**config.mk**
```make
export PLATFORM = asap7
export DESIGN_NAME = multi_chan_trig
export DESIGN_NICKNAME = d
export VERILOG_FILES = /design/src/rtl/multi_chan_trig_pkg.sv /design/src/rtl/multi_chan_trig_ch_slice.sv /design/src/rtl/multi_chan_trig.sv
export SDC_FILE = /design/constraint.sdc
export NUM_CORES = 1
export LEC_CHECK = 0
export ABC_CLOCK_PERIOD_IN_PS = 200
export BUFFER_PORTS_ARGS = -buffer_cell BUFx2_ASAP7_75t_R
export CORE_MARGIN = 3
export CORE_UTILIZATION = 46
export CORNER = TC
export DETAILED_ROUTE_END_ITERATION = 16
export MAX_ROUTING_LAYER = M5
export PLACE_DENSITY = 0.73
export SLEW_MARGIN = 30
export SYNTH_ARGS = -nofsm -noshare
export SYNTH_HDL_FRONTEND = slang
export SYNTH_SLANG_ARGS = --single-unit
export TNS_END_PERCENT = 1
```
**constraint.sdc**
```tcl
# times in ps, capacitances in fF
create_clock -name clk -period 200 [get_ports clk]
set_input_delay 40 -clock clk [delete_from_list [all_inputs] [get_ports clk]]
set_output_delay 40 -clock clk [all_outputs]
set_load 5 [all_outputs]
```
**src/rtl/multi_chan_trig_pkg.sv**
```systemverilog
// Shared constants and FSM state type for the multi-channel trigger.
package multi_chan_trig_pkg;

  localparam int unsigned CFG_W   = 5;
  localparam int unsigned CFG_POS = 4;
  localparam int unsigned CFG_NEG = 3;
  localparam int unsigned CFG_HI  = 2;
  localparam int unsigned CFG_LO  = 1;
  localparam int unsigned CFG_DC  = 0;

  typedef enum logic [1:0] {
    ST_IDLE = 2'd0,
    ST_WAIT = 2'd1,
    ST_QUAL = 2'd2,
    ST_TRIG = 2'd3
  } state_t;

endpackage

```
**src/rtl/multi_chan_trig_ch_slice.sv**
```systemverilog
// One trigger channel: two-stage sampling, sticky edge hits, level capture, match.
module trig_ch_slice
  import multi_chan_trig_pkg::*;
(
  input  logic             clk,
  input  logic             rst,
  input  logic             armed,
  input  logic             valid,
  input  logic             clr,
  input  logic             ch_h,
  input  logic             ch_l,
  input  logic [CFG_W-1:0] cfg,
  output logic             ch_match_c
);

  logic s_h, s_l, s_h_d, s_l_d;
  logic pos_hit, neg_hit, hi_lvl, lo_lvl;

  // Until the first sample lands, the delayed stage copies the live input so
  // the reset value can never look like an edge.
  always_ff @(posedge clk) begin
    if (rst) begin
      s_h     <= 1'b0;
      s_l     <= 1'b0;
      s_h_d   <= 1'b0;
      s_l_d   <= 1'b0;
      pos_hit <= 1'b0;
      neg_hit <= 1'b0;
      hi_lvl  <= 1'b0;
      lo_lvl  <= 1'b0;
    end else begin
      s_h    <= ch_h;
      s_l    <= ch_l;
      s_h_d  <= valid ? s_h : ch_h;
      s_l_d  <= valid ? s_l : ch_l;
      hi_lvl <= valid & s_h;
      lo_lvl <= valid & ~s_l;
      if (clr) begin
        pos_hit <= 1'b0;
        neg_hit <= 1'b0;
      end else begin
        pos_hit <= pos_hit | (armed & valid & ~s_h_d & s_h);
        neg_hit <= neg_hit | (armed & valid & s_l_d & ~s_l);
      end
    end
  end

  assign ch_match_c = (pos_hit & cfg[CFG_POS]) | (neg_hit & cfg[CFG_NEG]) |
                      (hi_lvl & cfg[CFG_HI]) | (lo_lvl & cfg[CFG_LO]) |
                      cfg[CFG_DC];

endmodule

```
**src/rtl/multi_chan_trig.sv**
```systemverilog
// Multi-channel AND trigger with optional match qualification.
// Qualification (QUAL state and counter) is built only with MULTI_CHAN_TRIG_QUAL_EN.
module multi_chan_trig
  import multi_chan_trig_pkg::*;
#(
  parameter int unsigned NUM_CH = 4,
  parameter int unsigned QUAL_W = 8
) (
  input  logic                    clk,
  input  logic                    rst,
  input  logic                    armed,
  input  logic [NUM_CH-1:0]       ch_h,
  input  logic [NUM_CH-1:0]       ch_l,
  input  logic [NUM_CH*CFG_W-1:0] trig_cfg,
  input  logic [QUAL_W-1:0]       qual_cnt,
  input  logic                    trig_clr,
  output logic                    trig_pulse,
  output logic                    triggered,
  output logic [1:0]              state_o
);

  state_t            state, state_nxt;
  logic              valid;
  logic              clr_hits;
  logic              pulse_nxt;
  logic [NUM_CH-1:0] ch_match;
  logic              all_match;

  for (genvar i = 0; i < NUM_CH; i++) begin : g_ch
    trig_ch_slice u_slice (
      .clk        (clk),
      .rst        (rst),
      .armed      (armed),
      .valid      (valid),
      .clr        (clr_hits),
      .ch_h       (ch_h[i]),
      .ch_l       (ch_l[i]),
      .cfg        (trig_cfg[i*CFG_W +: CFG_W]),
      .ch_match_c (ch_match[i])
    );
  end

  assign all_match = &ch_match;

`ifdef MULTI_CHAN_TRIG_QUAL_EN
  logic [QUAL_W-1:0] qcnt, qcnt_nxt;

  always_ff @(posedge clk) begin
    if (rst) qcnt <= '0;
    else     qcnt <= qcnt_nxt;
  end
`else
  logic unused_qual;
  assign unused_qual = ^qual_cnt;
`endif

  // State register with the registered pulse alongside it.
  always_ff @(posedge clk) begin
    if (rst) begin
      state      <= ST_IDLE;
      valid      <= 1'b0;
      trig_pulse <= 1'b0;
    end else begin
      state      <= state_nxt;
      valid      <= 1'b1;
      trig_pulse <= pulse_nxt;
    end
  end

  // Next state; disarm overrides everything else.
  always_comb begin
    state_nxt = state;
    clr_hits  = 1'b0;
`ifdef MULTI_CHAN_TRIG_QUAL_EN
    qcnt_nxt  = qcnt;
`endif
    if (!armed) begin
      state_nxt = ST_IDLE;
      clr_hits  = 1'b1;
`ifdef MULTI_CHAN_TRIG_QUAL_EN
      qcnt_nxt  = '0;
`endif
    end else begin
      case (state)
        ST_IDLE: state_nxt = ST_WAIT;
        ST_WAIT: begin
          if (all_match) begin
`ifdef MULTI_CHAN_TRIG_QUAL_EN
            if (qual_cnt != '0) begin
              state_nxt = ST_QUAL;
              qcnt_nxt  = QUAL_W'(1);
            end else begin
              state_nxt = ST_TRIG;
            end
`else
            state_nxt = ST_TRIG;
`endif
          end
        end
        ST_QUAL: begin
`ifdef MULTI_CHAN_TRIG_QUAL_EN
          // >= keeps a lowered qual_cnt from stranding the counter above it.
          if (!all_match) begin
            state_nxt = ST_WAIT;
            qcnt_nxt  = '0;
          end else if (qcnt >= qual_cnt) begin
            state_nxt = ST_TRIG;
          end else begin
            qcnt_nxt  = qcnt + QUAL_W'(1);
          end
`else
          state_nxt = ST_WAIT;
`endif
        end
        ST_TRIG: begin
          if (trig_clr) begin
            state_nxt = ST_WAIT;
            clr_hits  = 1'b1;
`ifdef MULTI_CHAN_TRIG_QUAL_EN
            qcnt_nxt  = '0;
`endif
          end
        end
        default: state_nxt = ST_IDLE;
      endcase
    end
  end

  // Outputs decoded from the state flop and the next-state decision.
  always_comb begin
    pulse_nxt = (state_nxt == ST_TRIG) && (state != ST_TRIG);
    triggered = (state == ST_TRIG);
    state_o   = state;
  end

endmodule

```
==> run_results.csv, run 1 <==
group,metric,value,unit
sta,timing.fmax,4.93,GHz
route,m3_length,137,um
power_and_ir_drop,pwr-share-clk,29.1,%
sta,fin_crit,203,ps
finish,areaGrowthSynthToFinish,27.9,%
synthesis,ys_warn_count,1,
placement,post-dp-hpwl,309,um
floorplan,floorplan.initialDensity,50.0,%
synthesis,synth_seq_cells,36,
power_and_ir_drop,swShare,23.0,%
floorplan,die-area,153,sq um
floorplan,rows,22,
worst_setup_path,cp.buffers_inverters,1,
synthesis,yosysTopAreaCell,"DFFHQNx1",
sta,worst_slew_pin_slew,54.8,ps
sta,fin_ws,-2.69,ps
run,drv_cap,0,
finish,multiInputGateArea,6.63,sq um
worst_setup_path,critPathLaunchType,"register",
route,wl,362,um
worst_setup_path,cp_max_fo,2,
grt,grt_first_pass_wirelength,552,um
finish,n_fill_cell,201,
clock_tree,cts_tree,"built",
worst_setup_path,path_class,"reg -> reg",
worst_hold_path,min_path_type,"in -> reg",
route,wl_m2,146,um
sta,rsz0062_at_grt,"yes",
worst_setup_path,critPathRequiredTime,248,ps
placement,portBuffers,35,
clock_tree,cts.sinks,36,
route,firstDrtPassIters,2,
grt,gr-usage-all-layers,3.86,%
placement,pre_cts_slack,2.61,ps
floorplan,dieWidth,12.4,um
power_and_ir_drop,cell_internal_pwr,0.287,mW
power_and_ir_drop,vdd_ir_drop_max,0.00489,V
finish,final_cell_mix,"42 x BUFx2, 36 x DFFHQNx1, 32 x INVx1, 14 x AND2x2, 11 x BUFx3",
floorplan,die_height,12.4,um
synthesis,synth_nets,178,
sta,report.final.slew_viol_count,0,
sta,skew,4.54,ps
route,drcViolationCount,0,
finish,drive_above_1_share,43.9,%
clock_tree,insertion_delay,52,ps
power_and_ir_drop,p_switching,0.0856,mW
sta,slew_headroom,82.9,%
worst_setup_path,crit_slowest_cell,"DFFHQNx1",
route,vias_per_cell,5.19,
finish,seqCellArea,10.5,sq um
route,ant_nets,0,
power_and_ir_drop,pwr-share-comb,11.1,%
route,drt_iter0_markers,66,
clock_tree,htreeDepth,2,
sta,fin_crit_sh,101,%
worst_setup_path,worstPathCellList,"INVx1 > AO222x2 > OR2x2 > OA211x2 > AO32x1",
finish,n_antenna_cell,0,
power_and_ir_drop,p_leak,20.0,nW
synthesis,synth_area,18.8,sq um
clock_tree,path_clk_slew,32,ps
finish,final_nets,228,
clock_tree,cts-root-buf,"BUFx2",
clock_tree,clockBufferDepth,2,
power_and_ir_drop,seq_power_share,59.8,%
floorplan,coreArea,37.5,sq um
run_status,status,"finished with violations",
worst_setup_path,crit_path_end_kind,"register",
synthesis,ys_types,18,
worst_setup_path,slowest_delay,59,ps
route,wl_m4,52,um
power_and_ir_drop,powerDensity,15500,mW/mm^2
sta,setup_viol,2,
clock_tree,cts_made_buffers,5,
synthesis,syn_inst,138,
finish,final_common_cell,"BUFx2",
sta,hold_viol,0,
synthesis,seq_area_frac_synth,55.9,%
synthesis,syn_area_per_cell,0.136,sq um
grt,grt_pass1_vias,1203,
worst_setup_path,cp_top_family,"compound AO/OA/AOI/OAI gates",
run_status,violations,"setup timing",
sta,hold_ws,4.68,ps
route,routedWlPerCell,1.55,um
floorplan,pin_count,44,
route,dr_total_vias,1209,
synthesis,synthTopCellsByArea,"DFFHQNx1 56%, INVx1 7.5%, AND2x2 6.5%",
synthesis,netlist.area_leader.share,55.9,%
grt,grt_max_degree,16,
placement,globalplace.congestion,0.566,
grt,grt-ovfl-total,0,
worst_setup_path,cp_data_arrival_time,251,ps
[synth_stat cells]
master and instances:
DFFHQNx1 36, INVx1 32, AND2x2 14, AO21x1 8, AOI21x1 8, NAND2x1 7, OR3x1 6, OA211x2 5
AO222x2 4, NOR2x1 4, OR2x2 4, AND3x1 2, BUFx3 2, OR4x1 2, AND4x1 1, AO32x1 1
BUFx2 1, INVx2 1
[what timing repair did]
item / CTS / global route
setup endpoints to repair: 3 / 8
endpoints found under the hold margin: 0 / 3
setup buffers: 2 / 0
resized for setup: 2 / 2
hold buffers: 0 / 3
pin swaps: 1 / 0
[layer usage]
metal	vias to the layer above	part of all wire (%)	GRT usage [%]
M5	0	7.2	1.99
M4	19	14	2.33
M7	-	0	-
M1	536	-	-
M3	54	38	4.57
M6	0	0	-
M2	600	40	5.95
[power groups by stage]
stage                     combinational, mW  sequential, mW  clock (mW)
after floorplan                      0.0256           0.231           0
final                                0.0412           0.223       0.108
after CTS                            0.0403           0.223       0.110
after global placement               0.0394           0.232           0
after global routing                 0.0435           0.223       0.117
after detailed placement             0.0400           0.232           0
[metrics by stage]
| stage | area [sq um] | cells | power, mW | setup TNS [ps] | util (%) |
|---|---|---|---|---|---|
| after floorplan | 18.8 | 138 | 0.257 | 0 | - |
| after global placement | 22.9 | 220 | 0.271 | 0 | 61.0 |
| after detailed placement | 22.9 | 220 | 0.272 | 0 | 61.0 |
| after CTS | 23.7 | 230 | 0.374 | -5.30 | 63.2 |
| after global routing | 24.0 | 233 | 0.384 | -21.2 | 64.0 |
| final | 24.0 | 233 | 0.373 | -3.04 | 64.0 |
[final timing paths]
path / startpoint / endpoint / slack (ps) / cells after the start
setup reg to reg: g_ch[2].u_slice.pos_hit / state_o[1] / -3 / 5
hold / removal: ch_h[3] / g_ch[3].u_slice.s_h / 5 / 2
setup / recovery: g_ch[2].u_slice.pos_hit / state_o[1] / -3 / 5
hold reg to reg: g_ch[0].u_slice.s_h / g_ch[0].u_slice.hi_lvl / 52 / 1
[cell families (layout without fill, tap and decap cells)]
family | Yosys count | in the layout | synth area share [%]
AOI/OAI and AO/OA | 26 | 26 | 16.1
DFF | 36 | 36 | 55.9
and+or+nand+nor | 40 | 40 | 18.9
buffers and inverters | 36 | 87 | 9.08
[registers in the layout, summed over array words and instances, names as in the netlist]
name / cells
g_ch.u_slice.hi_lvl: 4
g_ch.u_slice.lo_lvl: 4
g_ch.u_slice.neg_hit: 4
g_ch.u_slice.pos_hit: 4
g_ch.u_slice.s_h: 4
g_ch.u_slice.s_h_d: 4
g_ch.u_slice.s_l: 4
g_ch.u_slice.s_l_d: 4
state_o: 2
trig_pulse: 1
valid: 1
[area by class of cell]
class | count | share of cell area [%]
clock buffer | 8 | 2.61
sequential | 36 | 43.7
inverter | 33 | 6.07
timing repair buffer | 46 | 14.6
multi-input combinational | 66 | 27.6
tap | 44 | 5.34
(Power assumes the default switching activity.)
==> inputs of run 2 (changes only) <==
--- a/config.mk
+++ b/config.mk
@@ -17,4 +17,3 @@
 export SYNTH_ARGS = -nofsm -noshare
 export SYNTH_HDL_FRONTEND = slang
 export SYNTH_SLANG_ARGS = --single-unit
-export TNS_END_PERCENT = 1
==> run 2 against run 1 <==
Net effect:
- the flow still finishes with violations (setup timing)
- global-route usage is the same
- critical path depth is the same
- cell area is the same
- core utilization is the same
- non-clock buffer count is the same
- wire length is the same
- largest power group unchanged
- highest routed layer unchanged
==> run_results.csv, run 2 (synthesized netlist as in run 1, its figures left out) <==
group,metric,value,unit
route,dr_total_vias,1211,
grt,grt_max_degree,16,
floorplan,dieWidth,12.4,um
worst_setup_path,crit_path_start,"g_ch[2].u_slice.pos_hit",
run,drv_cap,0,
sta,fin_crit,202,ps
floorplan,rows,22,
finish,drive_above_1_share,43.9,%
floorplan,die_height,12.4,um
grt,grt_first_pass_wirelength,552,um
sta,hold_viol,0,
sta,setup_viol,2,
route,vias_per_cell,5.20,
finish,areaGrowthSynthToFinish,27.9,%
route,ant_nets,0,
run_status,status,"finished with violations",
power_and_ir_drop,vdd_ir_drop_max,0.00489,V
route,routedWlPerCell,1.55,um
clock_tree,path_clk_slew,32,ps
route,drcViolationCount,0,
power_and_ir_drop,swShare,23.0,%
worst_setup_path,critPathLaunchType,"register",
grt,grt-ovfl-total,0,
sta,slew_headroom,82.9,%
clock_tree,cts-root-buf,"BUFx2",
worst_setup_path,r2r_start,"g_ch[2].u_slice.pos_hit",
worst_setup_path,reg2reg_depth,5,
power_and_ir_drop,seq_power_share,59.8,%
sta,worst_slew_pin_slew,54.8,ps
worst_setup_path,regToRegSetupSlack,-2,ps
sta,fin_crit_sh,101,%
power_and_ir_drop,cell_internal_pwr,0.287,mW
power_and_ir_drop,p_switching,0.0856,mW
finish,final_nets,228,
grt,grt_pass1_vias,1203,
clock_tree,insertion_delay,52,ps
floorplan,coreArea,37.5,sq um
floorplan,floorplan.initialDensity,50.0,%
clock_tree,cts_made_buffers,5,
clock_tree,cts_tree,"built",
placement,portBuffers,35,
sta,fin_ws,-2.29,ps
worst_setup_path,critPathRequiredTime,248,ps
finish,n_antenna_cell,0,
power_and_ir_drop,pwr-share-comb,11.1,%
finish,final_area,24.0,sq um
grt,gr-usage-all-layers,3.86,%
worst_setup_path,cp_max_fo,2,
placement,globalplace.congestion,0.566,
floorplan,pin_count,44,
worst_setup_path,crit_path_end_kind,"register",
clock_tree,htreeDepth,2,
finish,final_cell_mix,"42 x BUFx2, 36 x DFFHQNx1, 32 x INVx1, 14 x AND2x2, 11 x BUFx3",
finish,final_common_cell,"BUFx2",
clock_tree,clockBufferDepth,2,
placement,post-dp-hpwl,309,um
worst_setup_path,r2r-end,"state_o[1]",
floorplan,die-area,153,sq um
sta,timing.fmax,4.94,GHz
route,firstDrtPassIters,2,
clock_tree,cts.sinks,36,
sta,report.final.slew_viol_count,0,
power_and_ir_drop,total_power,0.373,mW
power_and_ir_drop,pwr-share-clk,29.1,%
worst_setup_path,cp_data_arrival_time,250,ps
power_and_ir_drop,powerDensity,15500,mW/mm^2
worst_hold_path,min_path_type,"in -> reg",
sta,rsz0062_at_grt,"yes",
run_status,violations,"setup timing",
worst_hold_path,min_from,"ch_h[3]",
worst_hold_path,min_to,"g_ch[3].u_slice.s_h",
placement,dpl_cell_area,22.9,sq um
worst_hold_path,whs_path_depth,2,
worst_setup_path,path_class,"reg -> reg",
power_and_ir_drop,p_leak,20.0,nW
route,drt_iter0_markers,66,
route,wl,362,um
sta,skew,4.54,ps
-- run 2: cell counts in the layout (fill, tap and decap cells not counted) --
Identical to the previous run, type by type.
-- run 2: routing by layer --
| layer | up-vias | wire length, um | GRT usage (%) |
|---|---|---|---|
| M7 | - | 0 | - |
| M3 | 54 | 137 | 4.57 |
| M6 | 0 | 0 | - |
| M1 | 536 | - | - |
| M4 | 19 | 52 | 2.33 |
| M2 | 602 | 146 | 5.95 |
| M5 | 0 | 26 | 1.99 |
-- run 2: metrics by stage --
stage / std cells / setup TNS, ps / hold slack (ps) / utilization, % / setup WS (ps)
3_3_place_gp: 220 / 0 / 53.4 / 61.0 / 3.58
6_report: 233 / -2.64 / 4.68 / 64.0 / -2.29
3_5_place_dp: 220 / 0 / 53.9 / 61.0 / 2.61
4_1_cts: 230 / -4.89 / 2.77 / 63.2 / -3.02
2_1_floorplan: 138 / 0 / 46.0 / - / 3.85
5_1_grt: 233 / -21.2 / 0.0422 / 64.0 / -9.99
-- run 2: power by group through the flow --
| stage | sequential, mW | combinational, mW | clock (mW) |
|---|---|---|---|
| 2_1_floorplan | 0.231 | 0.0256 | 0 |
| 3_3_place_gp | 0.232 | 0.0394 | 0 |
| 3_5_place_dp | 0.232 | 0.0400 | 0 |
| 4_1_cts | 0.223 | 0.0403 | 0.110 |
| 5_1_grt | 0.223 | 0.0435 | 0.117 |
| 6_report | 0.223 | 0.0412 | 0.108 |
-- run 2: worst max-delay path: stages, from the launching register on --
cell	delay [ps]
DFFHQNx1	59
INVx1	10
AO222x2	38
OR2x2	23
OA211x2	38
AO32x1	30
-- run 2: area by class of cell --
cell class                      count  area [sq um]
Timing Repair Buffer               46          3.51
Multi-Input combinational cell     66          6.63
Tap cell                           44          1.28
Clock buffer                        8         0.627
Sequential cell                    36          10.5
Inverter                           33          1.46
Fill cell                         201          13.5
-- run 2: worst max path at each step --
| stage | to | slack (ps) | cells after the start |
|---|---|---|---|
| 2_1_floorplan | state_o[1] | 4 | 5 |
| 3_3_place_gp | state_o[1] | 4 | 5 |
| 3_5_place_dp | state_o[1] | 3 | 5 |
| 4_1_cts | triggered | -3 | 2 |
| 5_1_grt | triggered | -10 | 2 |
| 6_report | state_o[1] | -2 | 5 |
-- run 2: repair_timing --
action | CTS | global route
gates resized for setup | 2 | 2
setup buffers | 2 | 0
pin swaps | 2 | 0
setup endpoints to repair | 3 | 8
endpoints found under the hold margin | 0 | 3
hold buffers | 0 | 3
==> inputs of run 3 (changes only) <==
--- a/config.mk
+++ b/config.mk
@@ -12,7 +12,7 @@
 export CORNER = TC
 export DETAILED_ROUTE_END_ITERATION = 16
 export MAX_ROUTING_LAYER = M5
-export PLACE_DENSITY = 0.73
+export PLACE_DENSITY_LB_ADDON = 0.05
 export SLEW_MARGIN = 30
 export SYNTH_ARGS = -nofsm -noshare
 export SYNTH_HDL_FRONTEND = slang
==> run 3 against run 2 <==
Net effect:
- first-iteration DRC count shrank 64%
- cell count fell by 3.0%
- largest cell class unchanged
- cell area shrank 2.4%
- total power down 6.6%
- combinational power down 2%
- the flow still finishes with violations (setup timing)
- fmax is 0.87% lower
- die area is the same
- sequential share of layout area is 1.1 points higher
==> run_results.csv, run 3 (synthesized netlist as in run 1, its figures left out) <==
group,metric,value,unit
finish,final_cell_mix,"37 x BUFx2, 36 x DFFHQNx1, 32 x INVx1, 14 x AND2x2, 10 x BUFx3",
worst_setup_path,critPathLaunchType,"register",
grt,grt-ovfl-total,0,
placement,post-dp-hpwl,312,um
worst_setup_path,slowest_delay,59,ps
grt,grt_pass1_vias,1170,
route,ant_nets,0,
clock_tree,path_clk_slew,29,ps
clock_tree,insertion_delay,49,ps
power_and_ir_drop,cell_internal_pwr,0.268,mW
worst_setup_path,path_class,"reg -> reg",
worst_setup_path,reg2reg_depth,5,
sta,rsz0062_at_grt,"yes",
clock_tree,cts-root-buf,"BUFx2",
floorplan,die-area,153,sq um
clock_tree,hold_buffers,0,
route,wl_m4,69,um
run,drv_cap,0,
sta,worst_slew_pin_slew,54.6,ps
sta,slew_headroom,82.9,%
placement,globalplace.congestion,0.578,
sta,tns,-8.08,ps
run_status,violations,"setup timing",
floorplan,coreArea,37.5,sq um
worst_setup_path,cp_max_fo,2,
worst_setup_path,cp_data_arrival_time,250,ps
power_and_ir_drop,powerDensity,14800,mW/mm^2
finish,final_cells,226,
placement,dpl_cell_area,22.9,sq um
grt,gr-usage-all-layers,3.91,%
finish,areaGrowthSynthToFinish,24.8,%
power_and_ir_drop,p_switching,0.0801,mW
floorplan,floorplan.initialDensity,50.0,%
finish,n_antenna_cell,0,
route,drt_iter0_markers,24,
sta,fin_crit,204,ps
worst_setup_path,crit_path_end_kind,"register",
power_and_ir_drop,p_leak,19.4,nW
grt,grt_first_pass_wirelength,564,um
worst_setup_path,critPathRequiredTime,246,ps
run_status,status,"finished with violations",
route,wl,362,um
power_and_ir_drop,pwr-share-clk,24.4,%
finish,final_common_cell,"BUFx2",
worst_setup_path,worstPathCellList,"INVx1 > AO222x2 > OR2x2 > OA211x2 > AO32x1",
floorplan,dieWidth,12.4,um
power_and_ir_drop,swShare,23.0,%
sta,skew,4.09,ps
worst_setup_path,crit_slowest_cell,"DFFHQNx1",
power_and_ir_drop,seq_power_share,64.1,%
sta,hold_ws,5.75,ps
sta,report.final.slew_viol_count,0,
grt,grt_max_degree,16,
worst_setup_path,regToRegSetupSlack,-4,ps
clock_tree,cts_made_buffers,5,
finish,final_area,23.4,sq um
floorplan,die_height,12.4,um
floorplan,rows,22,
clock_tree,cts.sinks,36,
finish,final_nets,224,
placement,dpl.cell_count,220,
route,dr_total_vias,1201,
finish,n_fill_cell,200,
clock_tree,cts_tree,"built",
worst_hold_path,min_path_type,"in -> reg",
sta,fin_crit_sh,102,%
power_and_ir_drop,pwr-share-comb,11.5,%
power_and_ir_drop,vdd_ir_drop_max,0.00428,V
floorplan,pin_count,44,
sta,hold_viol,0,
sta,timing.fmax,4.90,GHz
clock_tree,htreeDepth,2,
route,m3_length,122,um
finish,drive_above_1_share,41.8,%
clock_tree,clockBufferDepth,2,
placement,portBuffers,35,
route,firstDrtPassIters,2,
route,wl_m2,140,um
sta,setup_viol,2,
route,routedWlPerCell,1.60,um
route,vias_per_cell,5.31,
sta,fin_ws,-4.07,ps
worst_hold_path,whs_path_depth,2,
route,drcViolationCount,0,
## run 3: changes by cell type in the layout (fill, tap and decap cells not counted)
cell / delta
BUFx4f: -1
BUFx2: -5
BUFx3: -1
## run 3: layout make-up
class	count	area [sq um]	area share [%]
Tap cell	44	1.28	5.47
Multi-Input combinational cell	66	6.63	28.3
Sequential cell	36	10.5	44.8
Inverter	33	1.46	6.22
Timing Repair Buffer	42	3.21	13.7
Clock buffer	5	0.365	1.55
## run 3: stage by stage
step	power (mW)	setup slack (ps)	util (%)
after floorplan	0.257	3.85	-
after global placement	0.271	2.97	61.0
after detailed placement	0.272	0.625	61.0
after CTS	0.350	-7.97	62.0
after global routing	0.359	-14.7	62.5
final	0.348	-4.07	62.5
## run 3: repair_timing
action | CTS | global route
gates resized for setup | 1 | 3
setup endpoints to repair | 2 | 4
pin swaps | 1 | 1
setup buffers | 0 | 1
## run 3: final timing paths
kind | start | to
max reg2reg | g_ch[3].u_slice.pos_hit | state_o[1]
max | g_ch[3].u_slice.pos_hit | state_o[1]
min reg2reg | g_ch[1].u_slice.neg_hit | g_ch[1].u_slice.neg_hit
min | ch_h[3] | g_ch[3].u_slice.s_h
## run 3: power by group through the flow
stage          clock network, mW  registers [mW]  logic (mW)
3_3_place_gp                   0           0.232      0.0395
2_1_floorplan                  0           0.231      0.0256
3_5_place_dp                   0           0.232      0.0400
5_1_grt                   0.0931           0.224      0.0425
4_1_cts                   0.0866           0.223      0.0401
6_report                  0.0848           0.223      0.0402
## run 3: metal layers
| metal | global-route usage [%] | vias to the layer above | share of wire [%] |
|---|---|---|---|
| M6 | - | 0 | 0 |
| M3 | 4.28 | 55 | 34 |
| M2 | 5.84 | 606 | 39 |
| M4 | 3.29 | 15 | 19 |
| M7 | - | - | 0 |
| M1 | - | 525 | - |
| M5 | 1.78 | 0 | 8.0 |
## run 3: worst max-delay path: cells and delay by family (launching register included)
kind            cells  cell delay (ps)
compound gates      3              108
flops               1               59
buf+inv             1               10
simple gates        1               23
